`src/rtl/oled_pkg.sv`:
```
// Shared types and constants for the SSD1306 SPI arbiter: FSM state encoding,
// channel indices and D/C levels.
package oled_pkg;

    typedef enum logic [2:0] {
        ST_IDLE,
        ST_SETUP,
        ST_LOAD,
        ST_BLANK,
        ST_SHIFT,
        ST_HOLD,
        ST_GAP
    } oled_arb_state_t;

    localparam logic OLED_CH_CMD  = 1'b0;
    localparam logic OLED_CH_DATA = 1'b1;

    localparam logic OLED_DC_CMD  = 1'b0;
    localparam logic OLED_DC_DATA = 1'b1;

endpackage

```
`src/rtl/oled_arb_picker.sv`:
```
// Grant decision for the two SPI producers; the result is always one-hot or zero.
// Build option OLED_ARB_ROUND_ROBIN_EN adds an alternating pointer, otherwise channel 0 wins.
module oled_arb_picker
    import oled_pkg::*;
(
    input  logic       clk_in,
    input  logic       resetn,
    input  logic [1:0] req_valid,
    input  logic       burst_done,
    output logic [1:0] pick
);

`ifdef OLED_ARB_ROUND_ROBIN_EN
    logic rr_ptr;

    // The pointer flips after every finished or forced burst, whoever owned it.
    always_ff @(posedge clk_in or negedge resetn) begin
        if (!resetn) begin
            rr_ptr <= OLED_CH_CMD;
        end else if (burst_done) begin
            rr_ptr <= ~rr_ptr;
        end
    end

    always_comb begin
        pick = 2'b00;
        if (req_valid[rr_ptr]) begin
            pick[rr_ptr] = 1'b1;
        end else if (req_valid[~rr_ptr]) begin
            pick[~rr_ptr] = 1'b1;
        end
    end
`else
    logic unused_picker;
    assign unused_picker = ^{clk_in, resetn, burst_done};

    always_comb begin
        pick = 2'b00;
        if (req_valid[OLED_CH_CMD]) begin
            pick[OLED_CH_CMD] = 1'b1;
        end else if (req_valid[OLED_CH_DATA]) begin
            pick[OLED_CH_DATA] = 1'b1;
        end
    end
`endif

endmodule

```
`src/rtl/oled_spi_arbiter.sv`:
```
// Shares one SSD1306 SPI shift register between the command and display-data producers,
// owning chip select and D/C for the whole burst. Build option: OLED_ARB_ROUND_ROBIN_EN.
module oled_spi_arbiter
    import oled_pkg::*;
#(
    parameter int unsigned CS_GAP       = 2,
    parameter int unsigned HOLD_TIMEOUT = 255
) (
    input  logic       clk_in,
    input  logic       resetn,
    input  logic [1:0] req_valid,
    input  logic [7:0] req_data0,
    input  logic [7:0] req_data1,
    input  logic [1:0] req_dc,
    input  logic [1:0] req_last,
    output logic [1:0] req_ready,
    output logic       sr_start,
    output logic [7:0] sr_data,
    input  logic       sr_ready,
    output logic       oled_csn,
    output logic       oled_dc,
    output logic [1:0] grant,
    output logic       timeout_err
);

    localparam logic [7:0] GAP_LOAD   = 8'(CS_GAP - 1);
    localparam logic [7:0] HOLD_LIMIT = 8'(HOLD_TIMEOUT - 1);
    localparam bit         HOLD_EN    = (HOLD_TIMEOUT != 0);

    oled_arb_state_t state;
    logic            owner_q;
    logic            last_q;
    logic [7:0]      byte_q;
    logic [7:0]      gap_cnt;
    logic [7:0]      hold_cnt;

    logic [1:0]      pick;
    logic            pick_ch;
    logic [7:0]      idle_byte;
    logic [7:0]      hold_byte;
    logic            burst_done;

    assign pick_ch    = pick[OLED_CH_DATA];
    assign idle_byte  = (pick_ch == OLED_CH_DATA) ? req_data1 : req_data0;
    assign hold_byte  = (owner_q == OLED_CH_DATA) ? req_data1 : req_data0;
    assign burst_done = ((state == ST_SHIFT) && sr_ready && last_q) ||
                        ((state == ST_HOLD) && timeout_err);

    oled_arb_picker u_picker (
        .clk_in     (clk_in),
        .resetn     (resetn),
        .req_valid  (req_valid),
        .burst_done (burst_done),
        .pick       (pick)
    );

    always_ff @(posedge clk_in or negedge resetn) begin
        if (!resetn) begin
            state       <= ST_IDLE;
            owner_q     <= OLED_CH_CMD;
            last_q      <= 1'b0;
            byte_q      <= 8'h00;
            gap_cnt     <= 8'h00;
            hold_cnt    <= 8'h00;
            req_ready   <= 2'b00;
            sr_start    <= 1'b0;
            sr_data     <= 8'h00;
            oled_csn    <= 1'b1;
            oled_dc     <= OLED_DC_CMD;
            grant       <= 2'b00;
            timeout_err <= 1'b0;
        end else begin
            sr_start    <= 1'b0;
            req_ready   <= 2'b00;
            timeout_err <= 1'b0;
            case (state)
                ST_IDLE: begin
                    if (|req_valid) begin
                        owner_q  <= pick_ch;
                        byte_q   <= idle_byte;
                        last_q   <= req_last[pick_ch];
                        oled_dc  <= req_dc[pick_ch];
                        grant    <= pick;
                        oled_csn <= 1'b0;
                        state    <= ST_SETUP;
                    end
                end
                ST_SETUP: begin
                    sr_start           <= 1'b1;
                    sr_data            <= byte_q;
                    req_ready[owner_q] <= 1'b1;
                    hold_cnt           <= 8'h00;
                    state              <= ST_LOAD;
                end
                ST_LOAD: begin
                    state <= ST_BLANK;
                end
                // The shift register only drops sr_ready a cycle after the load pulse.
                ST_BLANK: begin
                    state <= ST_SHIFT;
                end
                ST_SHIFT: begin
                    if (sr_ready) begin
                        if (last_q) begin
                            oled_csn <= 1'b1;
                            grant    <= 2'b00;
                            gap_cnt  <= GAP_LOAD;
                            state    <= ST_GAP;
                        end else begin
                            state <= ST_HOLD;
                        end
                    end
                end
                ST_HOLD: begin
                    if (timeout_err) begin
                        oled_csn <= 1'b1;
                        grant    <= 2'b00;
                        gap_cnt  <= GAP_LOAD;
                        state    <= ST_GAP;
                    end else if (req_valid[owner_q]) begin
                        last_q             <= req_last[owner_q];
                        oled_dc            <= req_dc[owner_q];
                        sr_data            <= hold_byte;
                        sr_start           <= 1'b1;
                        req_ready[owner_q] <= 1'b1;
                        hold_cnt           <= 8'h00;
                        state              <= ST_LOAD;
                    end else begin
                        // Pulse on the last idle cycle; the release happens one cycle later.
                        if (HOLD_EN && (hold_cnt == HOLD_LIMIT)) begin
                            timeout_err <= 1'b1;
                        end
                        if (hold_cnt != 8'hFF) begin
                            hold_cnt <= hold_cnt + 8'h01;
                        end
                    end
                end
                ST_GAP: begin
                    if (gap_cnt == 8'h00) begin
                        state <= ST_IDLE;
                    end else begin
                        gap_cnt <= gap_cnt - 8'h01;
                    end
                end
                default: begin
                    state <= ST_IDLE;
                end
            endcase
        end
    end

endmodule
```
`config.mk`:
```
export PLATFORM = ihp-sg13g2
export DESIGN_NAME = oled_spi_arbiter
export DESIGN_NICKNAME = d
export VERILOG_FILES = /design/src/rtl/oled_pkg.sv /design/src/rtl/oled_arb_picker.sv /design/src/rtl/oled_spi_arbiter.sv
export SDC_FILE = /design/constraint.sdc
export NUM_CORES = 1
export LEC_CHECK = 0
export ABC_CLOCK_PERIOD_IN_PS = 1210
export BUFFER_PORTS_ARGS = -buffer_cell sg13g2_buf_2
export CAP_MARGIN = 20
export CORE_UTILIZATION = 58
export CTS_BUF_LIST = sg13g2_buf_2
export DETAILED_ROUTE_END_ITERATION = 8
export PLACE_DENSITY_LB_ADDON = 0.3
export SLEW_MARGIN = 15
export SYNTH_ARGS = -nofsm -noshare
export SYNTH_HDL_FRONTEND = slang
export SYNTH_HIERARCHICAL = 1
export SYNTH_SLANG_ARGS = --single-unit
```
`constraint.sdc`:
```
create_clock -name clk_in -period 1.21 [get_ports clk_in]
set_clock_uncertainty 0.1 [all_clocks]
set_input_delay 0 -clock clk_in [delete_from_list [all_inputs] [get_ports clk_in]]
set_output_delay 0 -clock clk_in [all_outputs]
set_load 0.01 [all_outputs]
```
==> results of run 1 <==
[report_power, final]
part / internal (mW) / switching, mW / total, mW
combinational: 0.980 / 1.11 / 2.09
clock: 0.155 / 0.319 / 0.474
sequential: 2.74 / 0.228 / 2.97
total: 3.88 / 1.66 / 5.53
[metrics by stage]
step / setup TNS, ns / util / instance area [um2]
floorplan: 0 / - / 4550
global placement: 0 / 0.668 / 5100
detailed placement: -0.00856 / 0.668 / 5100
CTS: 0 / 0.738 / 5630
global route: -0.243 / 0.756 / 5780
finish: 0 / 0.756 / 5780
[repair_timing]
action,in CTS,in global routing
gates resized for setup,1,19
setup buffers,2,6
hold buffers,25,1
pin swaps,1,6
endpoints found under the setup margin,2,35
endpoints found under the hold margin,24,1
cloned,0,0
[final cells by class]
cell class                 instances  area, um2  share of cell area
clock buffer                       9       81.6              0.0141
clock inverter                     3       16.3             0.00283
inverter                          19        103              0.0179
multi-input combinational        210       2180               0.377
sequential                        45       2210               0.383
timing repair buffer             114       1190               0.206
[layer usage]
metal   routed length (um)  up-vias  global-route usage
Metal5                   0        -                   0
Metal4                 393        0                   0
Metal3                3810       80               0.119
Metal2                5200     1138               0.226
Metal1                   -     1262                   -
[how the worst max path moves through the flow]
stage / from / endpoint / slack (ns) / depth (start not counted)
4_1_cts: state[2] / hold_cnt[5] / 0.003 / 5
3_3_place_gp: state[0] / timeout_err / 0.01 / 5
3_5_place_dp: state[0] / timeout_err / -0.009 / 5
6_report: hold_cnt[4] / hold_cnt[2] / 0.05 / 4
2_1_floorplan: state[1] / last_q / 0.11 / 5
5_1_grt: hold_cnt[4] / hold_cnt[3] / -0.06 / 4
[sequential cells by signal, summed over array words and instances (netlist names)]
name and count:
byte_q 8, gap_cnt 8, hold_cnt 8, sr_data 8, state 3, grant 2
req_ready 2, last_q 1, oled_csn 1, oled_dc 1, owner_q 1, sr_start 1
timeout_err 1
[critical path, cell delays in order (launching register included)]
cell,delay (ns)
dfrbpq_1,0.23
nand4_1,0.23
nor2_1,0.24
o21ai_1,0.14
o21ai_1,0.09
==> reports/metrics.yaml, run 1 <==
whs_path_depth: 5
instances_no_fill: 400
globalplace.congestion: 0.494
leakage_nw: 160
syn_to_final_growth_pct: 26.9
fmax_mhz: 863
worst_slew_margin_rel: 0.908
reg2reg_slack_ns: 0.05
r2r_cells: 4
ir_worst_vdd_v: 0.00950
r2r-end: "hold_cnt[2]"
hold_path.class: "in -> reg"
fin_crit_ns: 1.16
root_buffer: "buf_2"
syn-num-nets: 314
min_from: "req_data0[0]"
first_iter_violations: 176
antenna_found_initial: 0
final_cell_mix: "54 x buf_2, 42 x dfrbpq_1, 37 x buf_1"
cp_data_required_time_ns: 1.24
grt_usage: 0.0828
clkLatencyLatePin_ns: 0.26
endpoint_kind: "flop"
critPathLaunchType: "flop"
cts_tree: "built"
io_buffers: 40
syn_avg_cell_area_um2: 15.7
finalPower_mw: 5.53
final_common_cell: "buf_2"
grt_pass1_wl_mm: 14.6
die_h_um: 124
row_count: 23
vias: 2480
worst_slack_ns: 0.0514
dp_slack_ns: -0.00856
dieWidth_um: 124
die_area_um2: 15300
cts_sinks: 45
dpl.hpwl_mm: 6.36
holdPathEnd: "sr_data[0]"
taps: 0
pin_count: 41
grt_overflow: 0
finalSetupViolCount: 0
grt_pass1_vias: 2385
arrival_ns: 1.19
num-fill-cells: 311
dr.pass1.iters: 4
finalNetCount: 424
status: "completed"
clkTransAtPathRegs_ns: 0.08
cts_buffers: 9
critical_path_class: "reg -> reg"
hold_slack_ns: 0.0305
r2r-start: "hold_cnt[4]"
slew_violations: 0
syn_inst: 289
rsz0062_at_grt: "true"
drc_errors: 0
core_area_um2: 7640
htree_levels: 3
yosysWarningCount: 4
drv_fanout: 0
n_antenna_cell: 0
grt_start_max_net_pins: 9
hold_viol: 0
vias_per_cell: 6.20
syn_area_um2: 4550
drt-wirelength-per-cell_um: 23.5
powerDensity_nw_per_um2: 958
clockBufferDepth: 2
maxCapViolations: 0
drive_above_1_share: 0.198
path_max_fanout: 4
timing.final.crit_share: 0.958
start_util: 0.596
dpl.cell_count: 354
routed_wl_mm: 9.40
drt.antenna.violating_nets: 0
tightest_slew_ns: 0.232
No activity file was read; power rests on OpenSTA's default activity.
==> run 2, diff against run 1 <==
Settings changed: BUFFER_PORTS_ARGS -buffer_cell sg13g2_buf_2 to -buffer_cell sg13g2_buf_4, CORE_ASPECT_RATIO set to 1.75.
==> run 2 against run 1 <==
Compared with the run above: maximum frequency decreased by 2.4%; die area increased by 1.6%; cell area increased by 3.6%; clock power decreased by 3%; non-clock buffer count decreased by 3; utilization increased by 4.1 points; critical path depth increased by 4; critical path type is now in -> reg; largest power group unchanged.
==> reports/metrics.yaml, run 2 (synthesized netlist as in run 1, its figures left out) <==
status: "completed"
row_count: 30  # +30%
root_buffer: "buf_2"
clockBufferDepth: 2  # unchanged
fin_crit_ns: 1.19  # +0.0290 ns
cp_top_family: "buffers and inverters"
leakage_nw: 142  # -11%
globalplace.congestion: 0.509  # +3.1%
vias: 2542  # +2.5%
worst_slew_margin_rel: 0.913  # +0.00594
die_area_um2: 15500  # +1.6%
clkTransAtPathRegs_ns: 0.06  # -0.02 ns
routed_wl_mm: 9.77  # +3.8%
start_util: 0.606  # +0.00993
cts_tree: "built"
path_buf_inv: 4  # +4
final_util: 0.797  # +0.0406
drv_fanout: 0  # unchanged
die_h_um: 152  # +23%
ir_worst_vdd_v: 0.0128  # +34%
cpMaxStageDelayCell: "dlygate4sd3_1"
p_comb_frac: 0.393  # +0.015
dr.pass1.iters: 5  # +1
slew_violations: 0  # unchanged
p_sw_mw: 1.67  # +0.65%
taps: 0  # unchanged
crit_chain: "buf_4 > nor2b_2 > buf_1 > buf_1 > nor2b_1 > a21oi_1 > dlygate4sd3_1 > o21ai_1"
worst_slack_ns: 0.0224  # -0.0290 ns
cellInternalPower_mw: 4.02  # +3.6%
drt.antenna.violating_nets: 0  # unchanged
cts_buffers: 9  # unchanged
fmax_mhz: 842  # -2.4%
syn_to_final_growth_pct: 31.5
maxCapViolations: 0  # unchanged
finalNetCount: 421  # -0.71%
tightest_slew_ns: 0.217  # -0.0149 ns
powerDensity_nw_per_um2: 950  # -0.91%
endpoint_kind: "flop"
hold_viol: 0  # unchanged
drive_above_1_share: 0.186  # -0.0111
cts_sinks: 45  # unchanged
wl_metal3_mm: 3.34  # -12%
drc_errors: 0  # unchanged
dpl.hpwl_mm: 6.82  # +7.3%
vias_per_cell: 6.40  # +3.3%
grt_pass1_vias: 2393  # +0.34%
hold_path.class: "in -> reg"
drt-wirelength-per-cell_um: 24.6  # +4.6%
final_cell_mix: "42 x buf_4, 41 x dfrbpq_1, 36 x a21oi_1"
grt_usage: 0.0895  # +0.00675
critPathLaunchType: "input pin"
wirelength_metal2_mm: 5.61  # +7.8%
swShare: 0.294  # -0.00599
max_stage_delay_ns: 0.41  # +0.17 ns
timing.final.crit_share: 0.981  # +0.0240
dp_slack_ns: -0.00404  # +0.00453 ns
n_antenna_cell: 0  # unchanged
htree_levels: 3  # unchanged
cp_data_required_time_ns: 1.25  # about the same
critical_path_class: "in -> reg"
path_max_fanout: 8  # +4
grt_pass1_wl_mm: 15.5  # +6.4%
metal4WireLength_um: 798  # +100%
dieWidth_um: 102  # -17%
finalSetupViolCount: 0  # unchanged
pin_count: 41  # unchanged
grt_overflow: 0  # unchanged
antenna_found_initial: 0  # unchanged
io_buffers: 40  # unchanged
seq_power_share: 0.527  # -0.009
arrival_ns: 1.23  # +0.04 ns
final_common_cell: "buf_4"
power.share.clock: 0.081  # -0.005
clkLatencyLatePin_ns: 0.26  # about the same
grt_start_max_net_pins: 9  # unchanged
first_iter_violations: 315  # +79%
rsz0062_at_grt: "true"
core_area_um2: 7510  # -1.6%
cpMostUsedCell: "buf_1"
-- run 2: worst register-to-register path: stages (launching register included) --
cell and delay (ns):
dfrbpq_2 0.23, nor2b_2 0.15, nand2_1 0.12, nor2_1 0.14
buf_1 0.15, mux2_1 0.18
-- run 2: layout make-up --
| cell class | count | area [um2] |
|---|---|---|
| clock buffer | 9 | 81.6 |
| inverter | 19 | 103 |
| fill | 312 | 1530 |
| timing repair buffer | 111 | 1440 |
| multi-input combinational | 210 | 2130 |
| clock inverter | 3 | 16.3 |
| sequential | 45 | 2210 |
-- run 2: worst paths after layout --
check | start | endpoint | slack [ns] | cells past startpoint
setup / recovery | req_valid[1] | byte_q[0] | 0.02 | 8
hold / removal | req_data0[7] | sr_data[7] | 0.03 | 5
hold reg to reg | byte_q[2] | byte_q[2] | 0.20 | 2
max in group asynchronous | resetn | gap_cnt[2] | 0.35 | 4
setup reg to reg | state[0] | sr_data[4] | 0.03 | 5
min in group asynchronous | resetn | hold_cnt[6] | 0.22 | 2
-- run 2: what timing repair did --
| action | in CTS | in global routing |
|---|---|---|
| hold endpoints to repair | 32 | 1 |
| pin swaps | 2 | 4 |
| setup endpoints to repair | 4 | 29 |
| resized for setup | 1 | 16 |
| setup buffers | 1 | 3 |
| hold buffers | 27 | 1 |
-- run 2: stage by stage --
stage	total power [mW]	hold WS [ns]	setup TNS, ns	instance area (um2)	instances
floorplan	4.23	-0.00299	0	4550	289
global placement	4.89	0.112	0	5310	353
detailed placement	4.97	0.116	-0.00404	5310	353
CTS	5.47	0.00459	0	5860	393
global route	5.99	0.0141	-0.166	5990	397
finish	5.68	0.0297	0	5990	397
-- run 2: power by group through the flow --
stage / Combinational, mW / Sequential [mW] / Clock [mW]
2_1_floorplan: 1.23 / 3.00 / 0
3_3_place_gp: 1.90 / 3.00 / 0
3_5_place_dp: 1.96 / 3.01 / 0
4_1_cts: 2.03 / 2.98 / 0.466
5_1_grt: 2.44 / 3.04 / 0.517
6_report: 2.23 / 2.99 / 0.460
-- run 2: layer usage --
layer / global-route usage / share of wire
Metal5: 0 / 0.0016
Metal4: 0.00715 / 0.082
Metal3: 0.101 / 0.34
Metal2: 0.275 / 0.57
==> run 3, diff against run 2 <==
Settings changed: ABC_AREA set to 1, ABC_CLOCK_PERIOD_IN_PS 1210 to unset.
==> run 3 against run 2 <==
Compared with the run above: the flow now finishes with violations (setup timing); hold slack improved by 0.17 ns; utilization increased by 7.7 points; cell area increased by 8.1%; area after synthesis decreased by 3.0%; largest cell class unchanged.
==> reports/metrics.yaml, run 3 <==
max_stage_delay_ns: 0.25  # -0.16 ns
rsz0062_at_grt: "true"
clkLatencyLatePin_ns: 0.29  # +0.03 ns
tightest_slew_ns: 0.270  # +0.0528 ns
path_buf_inv: 2  # -2
wirelength_metal2_mm: 6.46  # +15%
clockBufferDepth: 2  # unchanged
dpl.cell_count: 380  # +7.6%
finalSetupViolCount: 41  # +41
register_area_um2: 2220  # +0.16%
first_iter_violations: 353  # +12%
drt.antenna.violating_nets: 0  # unchanged
drt-wirelength-per-cell_um: 26.8  # +9.0%
endpoint_kind: "flop"
globalplace.congestion: 0.481  # -5.5%
dpl.hpwl_mm: 6.99  # +2.4%
pin_count: 41  # unchanged
syn_avg_cell_area_um2: 15.0  # -4.9%
antenna_found_initial: 0  # unchanged
grt_start_max_net_pins: 9  # unchanged
timing.final.crit_share: 1.18  # +0.199
fin_crit_ns: 1.43  # +0.240 ns
slew_violations: 0  # unchanged
maxCapViolations: 0  # unchanged
critical_path_class: "reg -> reg"
status: "complete, but fails checks"
syn_to_final_growth_pct: 46.5
violations: "setup timing"
clkTransAtPathRegs_ns: 0.08  # +0.02 ns
fmax_mhz: 700  # -17%
grt_pass1_wl_mm: 16.2  # +4.5%
cpMostUsedCell: "nor2_1"
final_common_cell: "buf_1"
hold_path.class: "in -> async"
drc_errors: 0  # unchanged
multi_input_area_um2: 2080  # -2.1%
metal4WireLength_mm: 1.79  # +120%
leakage_nw: 125  # -12%
path_max_fanout: 6  # -2
cts_buffers: 9  # unchanged
syn_inst: 295  # +2.1%
core_area_um2: 7400  # -1.4%
drv_fanout: 0  # unchanged
htree_levels: 3  # unchanged
final_cell_mix: "59 x buf_1, 42 x buf_4, 39 x dfrbpq_1"
cp_top_family: "simple AND/OR/NAND/NOR gates"
drive_above_1_share: 0.336  # +0.150
finalPower_mw: 6.16  # +8.3%
taps: 0  # unchanged
grt_pass1_vias: 2476  # +3.5%
cts_tree: "built"
hold_viol: 0  # unchanged
finalNetCount: 472  # +12%
vias_per_cell: 6.40  # about the same
num-fill-cells: 218  # -30%
cp_data_required_time_ns: 1.24  # about the same
finalSetupTns_ns: -3.99  # -3.99 ns
powerDensity_nw_per_um2: 952  # +0.22%
worst_slew_margin_rel: 0.892  # -0.0211
yosysWarningCount: 4  # unchanged
start_util: 0.597  # -0.00923
die_area_um2: 15200  # -2.1%
worst_slack_ns: -0.218  # -0.240 ns
grt_usage: 0.0986  # +0.00912
syn_area_um2: 4420  # -3.0%
dieWidth_um: 101  # -0.98%
arrival_ns: 1.46  # +0.23 ns
cts_sinks: 45  # unchanged
row_count: 30  # unchanged
dr.pass1.iters: 5  # unchanged
n_antenna_cell: 0  # unchanged
instances_no_fill: 452  # +14%
ir_worst_vdd_v: 0.0126  # -1.5%
vias: 2892  # +14%
syn-num-nets: 320  # +1.9%
wl_metal3_mm: 3.88  # +16%
cpMaxStageDelayCell: "dfrbpq_2"
routed_wl_mm: 12.1  # +24%
io_buffers: 40  # unchanged
crit_chain: "inv_1 > nor2_1 > nor2b_1 > nand2_1 > nand2_2 > buf_2 > a21oi_2 > nor2_1"
critPathLaunchType: "flop"
grt_overflow: 0  # unchanged
root_buffer: "buf_2"
die_h_um: 150  # -1.1%
[run 3: worst reg2reg max path, stage delays in order (launching register included)]
cell	delay [ns]
dfrbpq_2	0.25
inv_1	0.09
nor2_1	0.15
nor2b_1	0.19
nand2_1	0.13
nand2_2	0.10
buf_2	0.11
a21oi_2	0.06
nor2_1	0.10
[run 3: cell type report]
class                   instances  share of cell area
flip-flops and latches         45               0.342
multi-input cells             209               0.322
repair buffers                150               0.283
inverters                      32              0.0317
clock buffers                  13              0.0182
clock inverters                 3             0.00252
[run 3: through the flow]
stage / util / area (um2) / hold WS (ns) / setup WS [ns]
2_1_floorplan: - / 4420 / -0.00299 / -0.0170
3_3_place_gp: 0.721 / 5340 / 0.0881 / -0.00298
3_5_place_dp: 0.721 / 5340 / 0.101 / -0.0164
4_1_cts: 0.808 / 5980 / 0.194 / -0.0251
5_1_grt: 0.874 / 6470 / 0.157 / -0.222
6_report: 0.874 / 6470 / 0.204 / -0.218
[run 3: power breakdown]
| part | switching [mW] | internal, mW |
|---|---|---|
| Clock | 0.362 | 0.218 |
| Sequential | 0.219 | 2.62 |
| Combinational | 1.39 | 1.35 |
| Total | 1.97 | 4.18 |
[run 3: path summary, 6_finish.rpt]
path                            start     endpoint  slack, ns  cells past startpoint
max                          state[0]  hold_cnt[2]      -0.22                      8
max reg2reg                  state[0]  hold_cnt[2]      -0.22                      8
min                            resetn   sr_data[7]       0.20                      2
min in group clk_in        gap_cnt[2]   gap_cnt[2]       0.21                      2
min reg2reg                gap_cnt[2]   gap_cnt[2]       0.21                      2
max in group asynchronous      resetn     state[1]       0.41                      4
[run 3: repair_timing]
action | in CTS | in global routing
endpoints found under the hold margin | 41 | 0
setup endpoints to repair | 25 | 43
hold buffers | 26 | 0
pin swaps | 10 | 19
gates cloned | 0 | 0
setup buffers | 8 | 26
gates resized for setup | 11 | 64
[run 3: per-layer routing]
layer,share of wire,GRT usage
Metal2,0.53,0.323
Metal3,0.32,0.105
Metal4,0.15,0.00403
Metal5,0,0
